**src/rtl/arm_mem_pkg.sv**
```systemverilog
// Shared definitions for the MEM-stage SRAM controller.
//   state_t   : access sequencer states
//   SRAM_DW   : SRAM data width (half-word)
//   SRAM_AW   : SRAM half-word address width
//   BASE_ADDR : default byte address mapped to SRAM word 0
package arm_mem_pkg;

  typedef enum logic [1:0] {
    IDLE  = 2'd0,
    PH_LO = 2'd1,
    PH_HI = 2'd2,
    DONE  = 2'd3
  } state_t;

  localparam int          SRAM_DW   = 16;
  localparam int          SRAM_AW   = 18;
  localparam logic [31:0] BASE_ADDR = 32'd1024;

endpackage

```
**src/rtl/sram_wait_counter.sv**
```systemverilog
// Per-phase wait counter for the SRAM controller.
//   clk, rst : clock, asynchronous active-high reset
//   clr      : restart count from zero (wins over en)
//   en       : count this cycle
//   tc       : high on the last cycle of a WAIT_CYCLES-long phase
module sram_wait_counter #(
  parameter int WAIT_CYCLES = 3
) (
  input  logic clk,
  input  logic rst,
  input  logic clr,
  input  logic en,
  output logic tc
);

  localparam int CW = $clog2(WAIT_CYCLES + 1);

  logic [CW-1:0] cnt;

  always_ff @(posedge clk or posedge rst) begin
    if (rst)      cnt <= '0;
    else if (clr) cnt <= '0;
    else if (en)  cnt <= cnt + CW'(1);
  end

  assign tc = en && (cnt == CW'(WAIT_CYCLES - 1));

endmodule

```
**src/rtl/sram_mem_controller.sv**
```systemverilog
// MEM-stage data memory controller for a 16-bit asynchronous SRAM.
// Each 32-bit load/store runs as two half-word phases (low, then high),
// each held WAIT_CYCLES cycles; ready freezes the pipeline meanwhile.
//   clk, rst     : clock, asynchronous active-high reset
//   wr_en, rd_en : store / load request from MEM stage
//   address      : byte address (ALU result)
//   write_data   : store value
//   read_data    : load result (holds until the next read completes)
//   ready        : 1 = no access pending or access finishing this cycle
//   sram_addr    : SRAM half-word address
//   sram_we_n    : SRAM write strobe, active low
//   sram_dq_out  : data driven to SRAM, sram_dq_oe enables the driver
//   sram_dq_in   : data read back from SRAM
module sram_mem_controller
  import arm_mem_pkg::*;
#(
  parameter logic [31:0] BASE_ADDR   = arm_mem_pkg::BASE_ADDR,
  parameter int          WAIT_CYCLES = 3,
  parameter int          SRAM_AW     = arm_mem_pkg::SRAM_AW
) (
  input  logic                clk,
  input  logic                rst,
  input  logic                wr_en,
  input  logic                rd_en,
  input  logic [31:0]         address,
  input  logic [31:0]         write_data,
  output logic [31:0]         read_data,
  output logic                ready,
  output logic [SRAM_AW-1:0]  sram_addr,
  output logic                sram_we_n,
  output logic [SRAM_DW-1:0]  sram_dq_out,
  output logic                sram_dq_oe,
  input  logic [SRAM_DW-1:0]  sram_dq_in
);

  localparam int WW = SRAM_AW - 1;

  state_t            state, state_nxt;
  logic              req, accept, in_phase;
  logic              cnt_clr, cnt_en, tc;
  logic [WW-1:0]     word_q, word_in;
  logic [31:0]       data_q;
  logic              op_wr_q;
  logic [SRAM_DW-1:0] rd_lo_q;

  assign req    = rd_en | wr_en;
  assign accept = (state == IDLE) && req;

  // Byte offset from the SRAM window, dropped to a 32-bit word index;
  // out-of-window addresses simply wrap.
  assign word_in = WW'((address - BASE_ADDR) >> 2);

  sram_wait_counter #(.WAIT_CYCLES(WAIT_CYCLES)) u_wait_counter (
    .clk (clk),
    .rst (rst),
    .clr (cnt_clr),
    .en  (cnt_en),
    .tc  (tc)
  );

  always_ff @(posedge clk or posedge rst) begin
    if (rst) state <= IDLE;
    else     state <= state_nxt;
  end

  // Counter is cleared on every phase entry so each phase gets a full wait.
  always_comb begin
    state_nxt = state;
    cnt_clr   = 1'b0;
    cnt_en    = 1'b0;
    case (state)
      IDLE: begin
        cnt_clr = 1'b1;
        if (req) state_nxt = PH_LO;
      end
      PH_LO: begin
        cnt_en = 1'b1;
        if (tc) begin
          state_nxt = PH_HI;
          cnt_clr   = 1'b1;
        end
      end
      PH_HI: begin
        cnt_en = 1'b1;
        if (tc) begin
          state_nxt = DONE;
          cnt_clr   = 1'b1;
        end
      end
      default: begin
        cnt_clr   = 1'b1;
        state_nxt = IDLE;
      end
    endcase
  end

  // Request latches; a simultaneous rd_en/wr_en is treated as a write.
  // The low read half is staged so read_data only changes on completion.
  always_ff @(posedge clk or posedge rst) begin
    if (rst) begin
      word_q    <= '0;
      data_q    <= '0;
      op_wr_q   <= 1'b0;
      rd_lo_q   <= '0;
      read_data <= '0;
    end else begin
      if (accept) begin
        word_q  <= word_in;
        data_q  <= write_data;
        op_wr_q <= wr_en;
      end
      if ((state == PH_LO) && tc && !op_wr_q)
        rd_lo_q <= sram_dq_in;
      if ((state == PH_HI) && tc && !op_wr_q)
        read_data <= {sram_dq_in, rd_lo_q};
    end
  end

  assign in_phase = (state == PH_LO) || (state == PH_HI);

  always_comb begin
    sram_addr   = '0;
    sram_dq_out = '0;
    case (state)
      PH_LO: begin
        sram_addr = {word_q, 1'b0};
        if (op_wr_q) sram_dq_out = data_q[15:0];
      end
      PH_HI: begin
        sram_addr = {word_q, 1'b1};
        if (op_wr_q) sram_dq_out = data_q[31:16];
      end
      default: ;
    endcase
  end

  assign sram_we_n  = ~(op_wr_q && in_phase);
  assign sram_dq_oe = op_wr_q && in_phase;
  assign ready      = ((state == IDLE) && !req) || (state == DONE);

endmodule

```
**config.mk**
```make
export PLATFORM = ihp-sg13g2
export DESIGN_NAME = sram_mem_controller
export DESIGN_NICKNAME = d
export VERILOG_FILES = /design/src/rtl/arm_mem_pkg.sv /design/src/rtl/sram_wait_counter.sv /design/src/rtl/sram_mem_controller.sv
export SDC_FILE = /design/constraint.sdc
export NUM_CORES = 1
export LEC_CHECK = 0
export ABC_AREA = 1
export BUFFER_PORTS_ARGS = -buffer_cell sg13g2_buf_2
export CAP_MARGIN = 20
export CORE_UTILIZATION = 50
export CTS_CLUSTER_DIAMETER = 30
export DETAILED_ROUTE_END_ITERATION = 10
export MAX_ROUTING_LAYER = Metal4
export PLACE_DENSITY = 0.8
export SYNTH_ARGS = -nofsm -noshare
export SYNTH_HDL_FRONTEND = slang
export SYNTH_SLANG_ARGS = --single-unit
```
**constraint.sdc**
```tcl
create_clock -name clk -period 4 [get_ports clk]
set_input_delay 0.8 -clock clk [delete_from_list [all_inputs] [get_ports clk]]
set_output_delay 0.8 -clock clk [all_outputs]
set_load 0.1 [all_outputs]
```
==> out/qor.tcl, run 1 <==
set qor(outcome) {finished, violations left}
set qor(failed_checks) {max-fanout violations}
set qor(syn-num-nets) 475
set qor(clk_transition_reported_paths_ns) 0.04
set qor(fin_worst_skew_ns) 0.001982
set qor(worstSkewPairLatency_ns) 0.34
set qor(die_height_um) 160.8
set qor(routabilityCongestion) 0.6540
set qor(num-nets-final) 653
set qor(timing_worst_slew_pin_value_ns) 0.4503
set qor(first_global_vias) 3558
set qor(wl_mm) 15.00
set qor(grt_start_max_net_pins) 17
set qor(synthMostInstantiatedCell) {sg13g2_dfrbpq_1}
set qor(detailroute.via_count) 3244
set qor(hold_start) {u_wait_counter.cnt[0]}
set qor(worst_hold_path_type) {flip-flop to flip-flop}
set qor(global_route_total_overflow) 0
set qor(cp_top_family) {buffers and inverters}
set qor(postLayoutSetupSlackWorst_ns) 1.511
set qor(post_synth_main_area_contributors) {sg13g2_dfrbpq_1 63%, sg13g2_mux2_1 12%, sg13g2_o21ai_1 4.6%}
set qor(finalSetupViolCount) 0
set qor(drv_fanout) 1
set qor(synthCells) 391
set qor(finalMaxSlewViolations) 0
set qor(antenna-diode-count) 0
set qor(clock_tree_root) {sg13g2_buf_4}
set qor(power_leakage_nw) 414.1
set qor(path_class) {flip-flop to output pin}
set qor(pre_cts_slack_ns) 1.855
set qor(max-cap-violations) 0
set qor(crit_path_cell_chain) {inv_4, nand2_1, inv_4, nor2_1, buf_1, buf_1, nor2_1, buf_2}
set qor(timing.critical_path.required_ns) 3.20
set qor(power-per-cell-area_nw_per_um2) 474.0
set qor(violation_count_after_the_first_detailed_route_iteration) 123
set qor(post_cts.repair.setup_buffers) 0
set qor(critPathMaxFanout) 8
set qor(timing.final.hold_violations) 0
set qor(critPathCaptureType) {output pin}
set qor(postSynthRegisterBits) 102
set qor(ys_warn_count) 1
set qor(worst_r2r_path_depth) 8
set qor(synthDistinctLibCells) 26
set qor(reg2reg_to) {read_data[23]}
set qor(cts_resized) 0
set qor(synth_area_sq_um) 7916
set qor(postCtsHoldBufs) 0
set qor(areaGrowthSynthToFinish_pct) 22.42
set qor(critical-path-max-stage-delay_ns) 0.26
set qor(std_cell_rows) 32
set qor(ant_nets) 0
set qor(slew_headroom) 0.8204
set qor(final_layout_size_suffix_gt1_frac) 0.2790
set qor(whs_path_depth) 1
set qor(ctsLongestPathBuffers) 2
set qor(register_to_register_setup_slack_ns) 2.21
set qor(core_area_sq_um) 15150
set qor(cts_tree) {done}
set qor(final_cell_area_sq_um) 9691
set qor(critical-path-slowest-cell) {sg13g2_nor2_1}
set qor(max_freq_ghz) 0.4018
set qor(dpl-instance-area_sq_um) 9244
set qor(synth-main-ff-cell) {sg13g2_dfrbpq_1}
set qor(drt-vias-per-instance) 5.622
set qor(synth.largest_area_cell) {sg13g2_dfrbpq_1}
set qor(grt_first_pass_wirelength_mm) 23.48
set qor(gr-usage-all-layers) 0.1106
set qor(synth_top_area_share) 0.6313
set qor(clock-sinks) 102
set qor(synth_sequential_area_ratio) 0.6313
set qor(timing.critical_path.from_type) {flip-flop}
set qor(drc_errors) 0
set qor(routed_wire_length_per_instance_um) 25.99
set qor(timing.rr.start) {state[1]}
set qor(finalWorstPathRequiredPeriod_ns) 2.489
set qor(drtPass1Iterations) 4
set qor(finish.utilization) 0.6395
set qor(tapCellCount) 0
set qor(setup-tns-final_ns) 0
set qor(ys_top_cells_by_count) {102 x sg13g2_dfrbpq_1, 53 x sg13g2_mux2_1, 45 x sg13g2_nand2_1}
set qor(rsz0062_at_grt) {false}
set qor(layout_worst_path_cycle_share) 0.6223
set qor(ioPinCount) 153
set qor(number_of_buffers_created_by_cts) 17
set qor(cts-htree-levels) 4
set qor(cp.arrival_ns) 1.69
set qor(die_area_sq_um) 25860
set qor(timing.critical_path.buf_inv) 5
set qor(avgSynthCellArea_sq_um) 20.25
set qor(number_of_antenna_violations_at_the_first_check_in_global_routing) 0
set qor(vdd_ir_drop_max_uv) 12350
set qor(floorplan.initialDensity) 0.5224
set qor(die_x_um) 160.8
set qor(fin_hold_ws_ns) 0.2788
set qor(port-buffer-count) 137
set qor(dp_hpwl_mm) 12.20
set qor(end_point_of_the_worst_hold_path) {u_wait_counter.cnt[0]}
## metal layers
| layer | wire length (um) | share of wire | vias up | GRT usage |
|---|---|---|---|---|
| Metal1 | - | - | 1744 | - |
| Metal2 | 8215 | 0.55 | 1458 | 0.2034 |
| Metal3 | 6520 | 0.43 | 42 | 0.1233 |
| Metal4 | 263 | 0.018 | 0 | 0.001227 |
| Metal5 | 0 | 0 | - | - |
## cell type report
class | instances | area, sq um
Clock buffer | 17 | 391.9
Clock inverter | 10 | 54.43
Fill cell | 713 | 5463
Inverter | 42 | 239.5
Multi-Input combinational cell | 227 | 2460
Sequential cell | 102 | 4997
Timing Repair Buffer | 179 | 1548
## state kept, by name (all words and copies together) (netlist names)
signal              cells
u_wait_counter.cnt      2
state                   2
data_q                 32
rd_lo_q                16
word_q                 17
read_data              32
op_wr_q                 1
## layout by cell type, fill, tap and decap left out, types with 4 or more instances in the layout
master and instances:
sg13g2_nor2b_1 10, sg13g2_buf_2 137, sg13g2_o21ai_1 40, sg13g2_mux2_1 53
sg13g2_nor2_1 33, sg13g2_buf_8 16, sg13g2_nor3_1 5, sg13g2_nand2_1 45
sg13g2_dfrbpq_1 102, sg13g2_nand3_1 4, sg13g2_a21oi_1 9, sg13g2_a22oi_1 16
sg13g2_inv_1 50, sg13g2_buf_1 42
## logic make-up after synthesis
group / count (synthesis) / share of synthesized area
AO/OA/AOI/OAI: 66 / 0.07969
XOR/XNOR: 1 / 0.001834
buffers and inverters: 62 / 0.05799
flip-flops: 102 / 0.6313
multiplexers: 53 / 0.1215
AND/OR/NAND/NOR: 107 / 0.1077
## worst max path at each step
stage / start / to / slack [ns] / depth (start not counted)
final: state[0] / sram_addr[11] / 1.51 / 8
after global routing: state[1] / sram_addr[11] / 1.36 / 7
after CTS: state[0] / sram_addr[12] / 1.49 / 8
after detailed placement: wr_en / ready / 1.85 / 5
after global placement: wr_en / ready / 1.86 / 5
after floorplan: rst / data_q[0] / 1.24 / 1
## report_power, final
group,internal (W),switching [W]
sequential,0.00198,0.000146
combinational,0.000486,0.00142
clock,0.000310,0.000245
## worst reg2reg max path, stage by stage (launching register included)
cell	delay (ns)
sg13g2_dfrbpq_1	0.24
sg13g2_nand2_1	0.14
sg13g2_inv_4	0.06
sg13g2_nand4_1	0.38
sg13g2_buf_1	0.25
sg13g2_buf_1	0.19
sg13g2_buf_1	0.16
sg13g2_buf_1	0.14
sg13g2_o21ai_1	0.11
## stage by stage
| stage | power [W] | instances |
|---|---|---|
| after floorplan | 0.003651 | 391 |
| after global placement | 0.004015 | 550 |
| after detailed placement | 0.004066 | 550 |
| after CTS | 0.004626 | 577 |
| after global routing | 0.004782 | 577 |
| final | 0.004594 | 577 |
Note: power is estimated with default switching activity, not from simulation.
==> run 2, diff against run 1 <==
- CORE_UTILIZATION: 50 -> 46
- PLACE_DENSITY: 0.8 -> 0.77
- clock period: 4 -> 2.2 ns (I/O delays scaled with it)
==> out/qor.tcl, run 2 (synthesized netlist as in run 1, its figures left out) <==
set qor(outcome) {finished, violations left}
set qor(failed_checks) {max-fanout violations}
set qor(ioPinCount) 153
set qor(violation_count_after_the_first_detailed_route_iteration) 165
set qor(largestRegisters) {data_q (32), read_data (32), word_q (17)}
set qor(postCtsHoldBufs) 0
set qor(finalWorstPathRequiredPeriod_ns) 1.972
set qor(layout_worst_path_cycle_share) 0.8962
set qor(wl_metal4_um) 223
set qor(core_area_sq_um) 16780
set qor(worstSkewPairLatency_ns) 0.33
set qor(cts-htree-levels) 4
set qor(cts_resized) 0
set qor(max_freq_ghz) 0.5072
set qor(power_leakage_nw) 510.6
set qor(max-cap-violations) 0
set qor(slew_headroom) 0.8704
set qor(fin_hold_ws_ns) 0.2616
set qor(power-per-cell-area_nw_per_um2) 858.9
set qor(die_x_um) 166.2
set qor(clk_transition_reported_paths_ns) 0.04
set qor(register_to_register_setup_slack_ns) 0.83
set qor(routabilityCongestion) 0.7008
set qor(setup.worst_path.end) {sram_dq_out[14]}
set qor(path_common_cell) {sg13g2_buf_1}
set qor(port-buffer-count) 137
set qor(timing.critical_path.from_type) {flip-flop}
set qor(reg2reg_to) {read_data[2]}
set qor(clock-sinks) 102
set qor(wl_mm) 15.40
set qor(critical-path-slowest-cell) {sg13g2_buf_2}
set qor(tapCellCount) 0
set qor(number_of_antenna_violations_at_the_first_check_in_global_routing) 0
set qor(die_height_um) 166.2
set qor(global_route_total_overflow) 0
set qor(uppermost_routed_layer) {Metal4}
set qor(routed-wl-metal3_mm) 6.993
set qor(timing_worst_slew_pin_value_ns) 0.3250
set qor(numPlacedInstances) 553
set qor(timing.final.hold_violations) 0
set qor(areaGrowthSynthToFinish_pct) 23.03
set qor(drt-metal2-wl_mm) 8.182
set qor(number_of_buffers_created_by_cts) 17
set qor(crit_path_cell_chain) {inv_4, nor2_2, buf_1, buf_1, a22oi_1, nor2_1, buf_2}
set qor(floorplan.initialDensity) 0.4718
set qor(routed_wire_length_per_instance_um) 26.55
set qor(drt-vias-per-instance) 5.634
set qor(first_global_vias) 3579
set qor(vdd_ir_drop_max_uv) 8279
set qor(finish.cell_count_without_fillers) 580
set qor(most_frequent_standard_cell_in_the_layout_excluding_fill_and_tap_cells) {sg13g2_buf_2}
set qor(ant_nets) 0
set qor(critPathCaptureType) {output pin}
set qor(finish.utilization) 0.5805
set qor(path_class) {flip-flop to output pin}
set qor(post_cts.repair.setup_buffers) 0
set qor(critical-path-max-stage-delay_ns) 0.23
set qor(std_cell_rows) 34
set qor(mostFrequentLayoutCells) {145 x sg13g2_buf_2, 102 x sg13g2_dfrbpq_1, 53 x sg13g2_mux2_1}
set qor(drv_fanout) 1
set qor(grt_start_max_net_pins) 17
set qor(worst_r2r_path_depth) 6
set qor(grt_first_pass_wirelength_mm) 23.99
set qor(fin_worst_skew_ns) 0.005130
set qor(finalMaxSlewViolations) 0
set qor(gr-usage-all-layers) 0.1058
set qor(ctsLongestPathBuffers) 2
set qor(antenna-diode-count) 0
set qor(cp-startpoint) {state[0]}
set qor(drtPass1Iterations) 4
set qor(rsz0062_at_grt) {false}
set qor(num-nets-final) 656
set qor(die_area_sq_um) 27620
set qor(cts_tree) {done}
set qor(drc_errors) 0
set qor(timing.critical_path.required_ns) 1.76
set qor(finalSetupViolCount) 0
set qor(cp.arrival_ns) 1.53
set qor(final_layout_size_suffix_gt1_frac) 0.2966
set qor(setup-tns-final_ns) 0
set qor(dp_hpwl_mm) 12.30
set qor(clock_tree_root) {sg13g2_buf_4}
set qor(detailroute.via_count) 3268
set qor(timing.rr.start) {state[1]}
set qor(worst_hold_path_type) {flip-flop to flip-flop}
set qor(critPathMaxFanout) 8
run 2: how the worst min path moves through the flow:
stage / start / end / cells after the start
6_report: u_wait_counter.cnt[0] / u_wait_counter.cnt[0] / 1
5_1_grt: write_data[1] / data_q[1] / 2
4_1_cts: u_wait_counter.cnt[0] / u_wait_counter.cnt[0] / 1
2_1_floorplan: u_wait_counter.cnt[0] / u_wait_counter.cnt[0] / 1
3_3_place_gp: u_wait_counter.cnt[0] / u_wait_counter.cnt[0] / 1
3_5_place_dp: u_wait_counter.cnt[0] / u_wait_counter.cnt[0] / 1
run 2: power breakdown:
part | total [W] | switching (W) | internal, W
registers | 0.00388 | 0.000271 | 0.00361
clock network | 0.00101 | 0.000450 | 0.000562
logic | 0.00347 | 0.00258 | 0.000891
total | 0.00837 | 0.00330 | 0.00506
run 2: through the flow:
stage                     setup WS (ns)  total power [W]  instance area [sq um]
after CTS                        0.2218         0.008429                   9740
final                            0.2283         0.008365                   9740
after global routing            0.07956         0.008704                   9740
after global placement           0.6581         0.007323                   9293
after detailed placement         0.5883         0.007405                   9293
after floorplan                  0.1832         0.006633                   7922
run 2: worst max-delay path: cells and delay by family (launching register included):
kind | cells | cell delay (ns)
AND/OR/NAND/NOR | 2 | 0.21
buffers and inverters | 4 | 0.66
AO/OA/AOI/OAI | 1 | 0.12
flip-flops | 1 | 0.21
run 2: metal layers:
metal	vias to the layer above	GRT usage
Metal2	1493	0.1897
Metal3	29	0.1208
Metal1	1746	-
Metal4	0	0.002128
Metal5	-	-
run 2: final cells by class:
cell class / instances / area, sq um
clock buffer: 17 / 391.9
clock inverter: 10 / 54.43
fill: 858 / 7040
inverter: 42 / 241.3
multi-input combinational: 227 / 2464
sequential: 102 / 4997
timing repair buffer: 182 / 1591
